**src/rtl/tri_raster_scan.sv**
```systemverilog
// Triangle setup (edge planes + bounding box) and raster-order pixel scan feeding the ppu inside test.
// Optional: define BBOX_CLIP_EN to clip the bounding box to the screen in one extra setup cycle.
module tri_raster_scan #(
  parameter int unsigned COORD_WIDTH = 16,
  parameter int unsigned COLOR_WIDTH = 16,
  parameter int unsigned SCREEN_W    = 640,
  parameter int unsigned SCREEN_H    = 480
) (
  input  logic                          clk,
  input  logic                          rst,
  input  logic                          tri_valid,
  output logic                          tri_ready,
  input  logic signed [COORD_WIDTH-1:0] vx [3],
  input  logic signed [COORD_WIDTH-1:0] vy [3],
  input  logic [COLOR_WIDTH-1:0]        tri_color,
  output logic signed [COORD_WIDTH-1:0] px_x,
  output logic signed [COORD_WIDTH-1:0] px_y,
  output logic signed [COORD_WIDTH-1:0] bound_coefs [3][2],
  output logic signed [2*COORD_WIDTH-1:0] bound_const [3],
  output logic [COLOR_WIDTH-1:0]        color_out,
  output logic                          px_valid,
  input  logic                          px_ready,
  output logic                          busy,
  output logic                          done
);

  localparam int unsigned CW  = COORD_WIDTH;
  localparam int unsigned CW2 = 2 * COORD_WIDTH;

  typedef enum logic [1:0] {IDLE, SETUP, CLIP, SCAN} state_t;

  state_t               state;
  logic [1:0]           k;
  logic signed [CW-1:0] lx [3];
  logic signed [CW-1:0] ly [3];
  logic signed [CW-1:0] xmin, xmax, ymin, ymax;

  logic [1:0]            kn;
  logic signed [CW-1:0]  xa, ya, xb, yb;
  logic signed [CW-1:0]  edge_a, edge_b;
  logic signed [CW2-1:0] edge_c;
  logic signed [CW-1:0]  nxmin, nxmax, nymin, nymax;

  // Edge k runs from vertex k to vertex (k+1)%3; bbox folds in vertex k.
  always_comb begin
    kn     = (k == 2'd2) ? 2'd0 : k + 2'd1;
    xa     = lx[k];
    ya     = ly[k];
    xb     = lx[kn];
    yb     = ly[kn];
    edge_a = ya - yb;
    edge_b = xb - xa;
    edge_c = CW2'(xa) * CW2'(yb) - CW2'(xb) * CW2'(ya);
    nxmin  = (k == 2'd0 || xa < xmin) ? xa : xmin;
    nxmax  = (k == 2'd0 || xa > xmax) ? xa : xmax;
    nymin  = (k == 2'd0 || ya < ymin) ? ya : ymin;
    nymax  = (k == 2'd0 || ya > ymax) ? ya : ymax;
  end

`ifdef BBOX_CLIP_EN
  localparam logic signed [CW-1:0] X_HI = CW'(SCREEN_W - 1);
  localparam logic signed [CW-1:0] Y_HI = CW'(SCREEN_H - 1);

  logic signed [CW-1:0] cxmin, cxmax, cymin, cymax;
  logic                 clip_empty;

  always_comb begin
    cxmin      = (xmin < 0) ? '0 : xmin;
    cxmax      = (xmax > X_HI) ? X_HI : xmax;
    cymin      = (ymin < 0) ? '0 : ymin;
    cymax      = (ymax > Y_HI) ? Y_HI : ymax;
    clip_empty = (cxmin > cxmax) || (cymin > cymax);
  end
`endif

  always_ff @(posedge clk) begin
    if (rst) begin
      state     <= IDLE;
      k         <= 2'd0;
      tri_ready <= 1'b1;
      busy      <= 1'b0;
      done      <= 1'b0;
      px_valid  <= 1'b0;
      px_x      <= '0;
      px_y      <= '0;
      color_out <= '0;
      xmin      <= '0;
      xmax      <= '0;
      ymin      <= '0;
      ymax      <= '0;
      for (int i = 0; i < 3; i++) begin
        lx[i]             <= '0;
        ly[i]             <= '0;
        bound_coefs[i][0] <= '0;
        bound_coefs[i][1] <= '0;
        bound_const[i]    <= '0;
      end
    end else begin
      done <= 1'b0;
      case (state)
        IDLE: begin
          if (tri_valid && tri_ready) begin
            lx        <= vx;
            ly        <= vy;
            color_out <= tri_color;
            k         <= 2'd0;
            tri_ready <= 1'b0;
            busy      <= 1'b1;
            state     <= SETUP;
          end
        end
        SETUP: begin
          bound_coefs[k][0] <= edge_a;
          bound_coefs[k][1] <= edge_b;
          bound_const[k]    <= edge_c;
          xmin <= nxmin;
          xmax <= nxmax;
          ymin <= nymin;
          ymax <= nymax;
          k    <= kn;
          if (k == 2'd2) begin
`ifdef BBOX_CLIP_EN
            state <= CLIP;
`else
            state    <= SCAN;
            px_valid <= 1'b1;
            px_x     <= nxmin;
            px_y     <= nymin;
`endif
          end
        end
`ifdef BBOX_CLIP_EN
        CLIP: begin
          xmin <= cxmin;
          xmax <= cxmax;
          ymin <= cymin;
          ymax <= cymax;
          if (clip_empty) begin
            done      <= 1'b1;
            tri_ready <= 1'b1;
            busy      <= 1'b0;
            state     <= IDLE;
          end else begin
            px_valid <= 1'b1;
            px_x     <= cxmin;
            px_y     <= cymin;
            state    <= SCAN;
          end
        end
`endif
        SCAN: begin
          // Advance only on an accepted pixel; otherwise everything holds.
          if (px_ready) begin
            if (px_x == xmax) begin
              if (px_y == ymax) begin
                px_valid  <= 1'b0;
                done      <= 1'b1;
                tri_ready <= 1'b1;
                busy      <= 1'b0;
                state     <= IDLE;
              end else begin
                px_x <= xmin;
                px_y <= px_y + CW'(1);
              end
            end else begin
              px_x <= px_x + CW'(1);
            end
          end
        end
        default: state <= IDLE;
      endcase
    end
  end

endmodule
```
**config.mk**
```make
export PLATFORM = asap7
export DESIGN_NAME = tri_raster_scan
export DESIGN_NICKNAME = d
export VERILOG_FILES = /design/src/rtl/tri_raster_scan.sv
export SDC_FILE = /design/constraint.sdc
export NUM_CORES = 2
export LEC_CHECK = 0
export BUFFER_PORTS_ARGS = -buffer_cell BUFx2_ASAP7_75t_R
export CAP_MARGIN = 15
export CORE_MARGIN = 1.2
export CORE_UTILIZATION = 50
export CORNER = WC
export CTS_CLUSTER_SIZE = 40
export DETAILED_ROUTE_END_ITERATION = 6
export PLACE_DENSITY_LB_ADDON = 0.05
export SLEW_MARGIN = 5
export SYNTH_ARGS = -nofsm -noshare
export SYNTH_HDL_FRONTEND = slang
export SYNTH_SLANG_ARGS = --single-unit
export TNS_END_PERCENT = 50
```
**constraint.sdc**
```tcl
# times in ps, capacitances in fF
create_clock -name clk -period 6010 [get_ports clk]
set_clock_uncertainty 15 [all_clocks]
set_input_delay 1202 -clock clk [delete_from_list [all_inputs] [get_ports clk]]
set_output_delay 1202 -clock clk [all_outputs]
set_load 5 [all_outputs]
```
==> results.txt <==
----------------------------------------------------
[STA]
  Post-layout minimum cycle time ... 2273 ps
  RSZ-0062 raised after global routing ... no
  Worst max-slew margin expressed relative to the limit ... 14.7%
  Transition time at the pin with the least slew margin ... 273 ps
  Post-route setup TNS ... 0 ps
  Final setup violation count ... 0
  Period Utilization, post-route ... 37.8%
  Number of max-slew violations in the final report ... 0
  Highest attainable clock frequency ... 0.440 GHz
  Final-report hold violation count ... 0

[Synth]
  Count of unique library cells instantiated by Yosys ... 51
  Sequential area share after synthesis ... 18.4%
  Top flip-flop cell by instance count after synthesis ... DFFHQNx1
  Cell type with the highest aggregate area in the netlist ... DFFHQNx1
  Count of synthesis-stage warnings from yosys ... 1
  Post-synthesis cell area ... 648 um^2
  Synth top area cells ... DFFHQNx1 18%, FAx1 17%, INVx1 8.7%, NAND2x1 8.7%, OA211x2 7.7%
  Share of synthesized registers carrying an async set or reset ... 0%
  Area share of the largest cell type after synthesis ... 18.4%
  FF+latch count, synth ... 408
  Number of instances in the synthesized netlist ... 5,787
  Post-synth net total ... 6,446
  Syn_area_per_cell ... 0.112 um^2

[Floorplan]
  IO Count ... 360
  Placement Rows ... 132
  Die Outline Area ... 1480 um^2
  Die Span Y ... 38.4 um
  Area of the placeable core ... 1280 um^2
  Starting density of the core ... 50.6%
  Horiz. Die Dim ... 38.4 um

[Worst hold path]
  Destination of the worst hold path ... bound_const[28]$_SDFFE_PP0P_
  Worst hold path class ... reg2reg
  WHS Path Cells ... 2
  Start point of the worst hold path ... bound_const[28]$_SDFFE_PP0P_

[Detailed routing]
  M3 Routed Length ... 8.83 mm
  Detailed-route DRC error count ... 0
  Vias after detailed routing ... 46.2k
  Post-detailed-routing wire length ... 18.1 mm
  Avg WL per Cell ... 3.06 um
  Routed length on M2 ... 6.51 mm
  Via density per instance ... 7.81
  Number of DRC markers after the initial detailed-route iteration ... 1,536
  Antenna-violating nets left ... 0
  Routed wire length on M4 ... 2.24 mm
  DR pass1 iterations ... 5

[Place]
  Count of buffers from port buffering ... 359
  Detailed Place HPWL ... 14.6 mm
  Weighted congestion at the end of routability-driven global placement ... 0.630

[CTS]
  Root buffer cell ... BUFx8
  TritonCTS clock tree ... built
  Number of clock sinks ... 408
  Clk slew on worst S/H paths ... 24 ps
  Hold buffers post-CTS ... 0
  Clock buffers created by TritonCTS ... 26
  Worst-skew pair later-pin latency ... 152 ps
  H-Tree Depth ... 1
  Clock buffer depth ... 3
  Post CTS Setup Buffer Count ... 0
  Total of cells resized after clock tree synthesis ... 0

[Critical path]
  Flop2flop setup slack ... 3737 ps
  Type of element launching the critical path ... register
  Most frequent cell on the critical path ... FAx1
  Critical path endpoint category ... register
  FF-to-FF Start ... k[0]$_SDFFE_PP0P_
  Crit-path max FO ... 52
  Class of the most critical setup path ... reg2reg
  Slowest Stage Delay on Critical Path ... 193 ps
  WP data arrival ... 2378 ps
  Crit-path slowest cell ... DFFHQNx3
  End of the worst register-to-register path ... bound_const[95]$_SDFFE_PP0P_
  Worst Reg-to-Reg Cells ... 27
  Data required time of the worst path ... 6115 ps

[Global routing]
  Global-route total usage across every layer ... 14.4%
  Pin count of the biggest net entering global routing ... 122
  Via count of the first global-routing pass ... 40.8k
  Wire length of the first global-routing pass ... 26.2 mm
  Total grt overflow ... 0

[Outcome]
  Outcome ... finished clean

[Cells and area]
  Proportion of layout cells with a drive suffix above 1 ... 35.1%
  Number of diodes added for antenna fixing ... 0
  Area Overhead vs Synth ... 0.457%
  Layout net count ... 6,232

[Flow run]
  Maximum capacitance violations ... 0

----------------------------------------------------
[through the flow]
stage	hold WS (ps)	std cells	util (%)	area (um^2)	worst slack, ps
after floorplan	79.9	5787	-	648	3854
after global placement	83.9	5875	49.9	640	3796
after detailed placement	83.0	5875	49.9	640	3784
after CTS	85.4	5922	50.8	651	3786
after global routing	87.6	5923	50.8	651	3677
final	85.7	5923	50.8	651	3737
[synthesized netlist by cell type (5+ instances only)]
library cell,number
AO21x1,194
XOR2x2,126
AND2x2,304
OR3x1,132
OAI21x1,31
OR4x1,25
AND4x1,28
AOI211x1,14
INVx1,1292
OA31x2,12
OR2x2,86
BUFx3,46
AND5x1,8
AOI21x1,64
OA222x2,7
OA33x2,5
MAJx2,77
INVx2,7
OA21x2,114
AOI22x1,7
NOR2x1,79
AND3x1,87
AO22x1,16
OAI22x1,8
AOI221x1,5
AO221x1,37
NAND2x1,642
AO32x1,20
BUFx6f,6
NAND3x1,7
DFFHQNx1,408
OA22x2,7
FAx1,543
XNOR2x2,224
BUFx2,643
OR5x1,9
AO211x2,18
OA211x2,426
[state kept, by name, summed over array words and instances, names as in the netlist]
signal	flops
busy	1
ymin	16
px_valid	1
ymax	16
k	2
px_x	16
tri_ready	1
state	2
xmax	16
lx	48
bound_coefs	96
bound_const	96
color_out	16
px_y	16
ly	48
xmin	16
done	1
[per-layer routing]
layer	vias to the layer above	global-route usage [%]
M1	16031	-
M2	26617	33.5
M3	3241	29.4
M4	350	4.88
M5	2	2.35
M6	0	0
M7	-	0
[cell families (layout without fill, tap and decap cells)]
logic type | count (synthesis) | in the layout | synth area share, %
compound gates | 995 | 995 | 17.9
flops | 408 | 408 | 18.4
simple gates | 1414 | 1414 | 19.5
xor+xnor | 350 | 350 | 8.66
fa+ha+maj | 620 | 620 | 18.7
buf+inv | 2000 | 1805 | 16.9
[final cells by class]
| type | count | area [um^2] |
|---|---|---|
| fill | 7250 | 631 |
| multi-input combinational | 3379 | 420 |
| sequential | 408 | 119 |
| inverter | 1300 | 57.1 |
| timing repair buffer | 458 | 34.3 |
| clock buffer | 41 | 10.2 |
| tap | 331 | 9.65 |
| clock inverter | 6 | 1.09 |
[worst max-delay path by stage]
stage	start	endpoint	depth (start not counted)
6_report	k[0]$_SDFFE_PP0P_	bound_const[95]$_SDFFE_PP0P_	27
5_1_grt	k[0]$_SDFFE_PP0P_	bound_const[95]$_SDFFE_PP0P_	27
3_3_place_gp	k[0]$_SDFFE_PP0P_	bound_const[25]$_SDFFE_PP0P_	29
2_1_floorplan	k[0]$_SDFFE_PP0P_	bound_const[63]$_SDFFE_PP0P_	32
3_5_place_dp	k[0]$_SDFFE_PP0P_	bound_const[31]$_SDFFE_PP0P_	27
4_1_cts	k[0]$_SDFFE_PP0P_	bound_const[89]$_SDFFE_PP0P_	29
[layout by cell type, fill, tap and decap left out, types with 14 or more instances in the layout]
cell         n
OA211x2    426
NAND2x1    642
AO221x1     36
INVx1     1287
OA21x2     114
AO32x1      17
AO21x2      16
FAx1       543
XNOR2x2    224
AND3x1      87
DFFHQNx1   406
AO21x1     179
OAI21x1     31
BUFx3       15
AND2x2     304
XOR2x2     126
OR4x1       25
MAJx2       77
BUFx2      437
AOI211x1    14
AOI21x1     64
OR3x1      132
OR2x2       86
AO22x1      16
AND4x1      28
NOR2x1      79
BUFx16f     25
AO211x2     18
[critical path, delay by kind of cell, from the launching register on]
| kind | cells | cell delay, ps |
|---|---|---|
| compound gates | 5 | 340 |
| simple gates | 7 | 403 |
| buf+inv | 5 | 395 |
| flops | 1 | 193 |
| fa+ha+maj | 7 | 679 |
| xor+xnor | 3 | 176 |
Power is left out: the tool's default activity adds up to more than one toggle a clock period on the data nets, which glitch-free logic cannot reach.
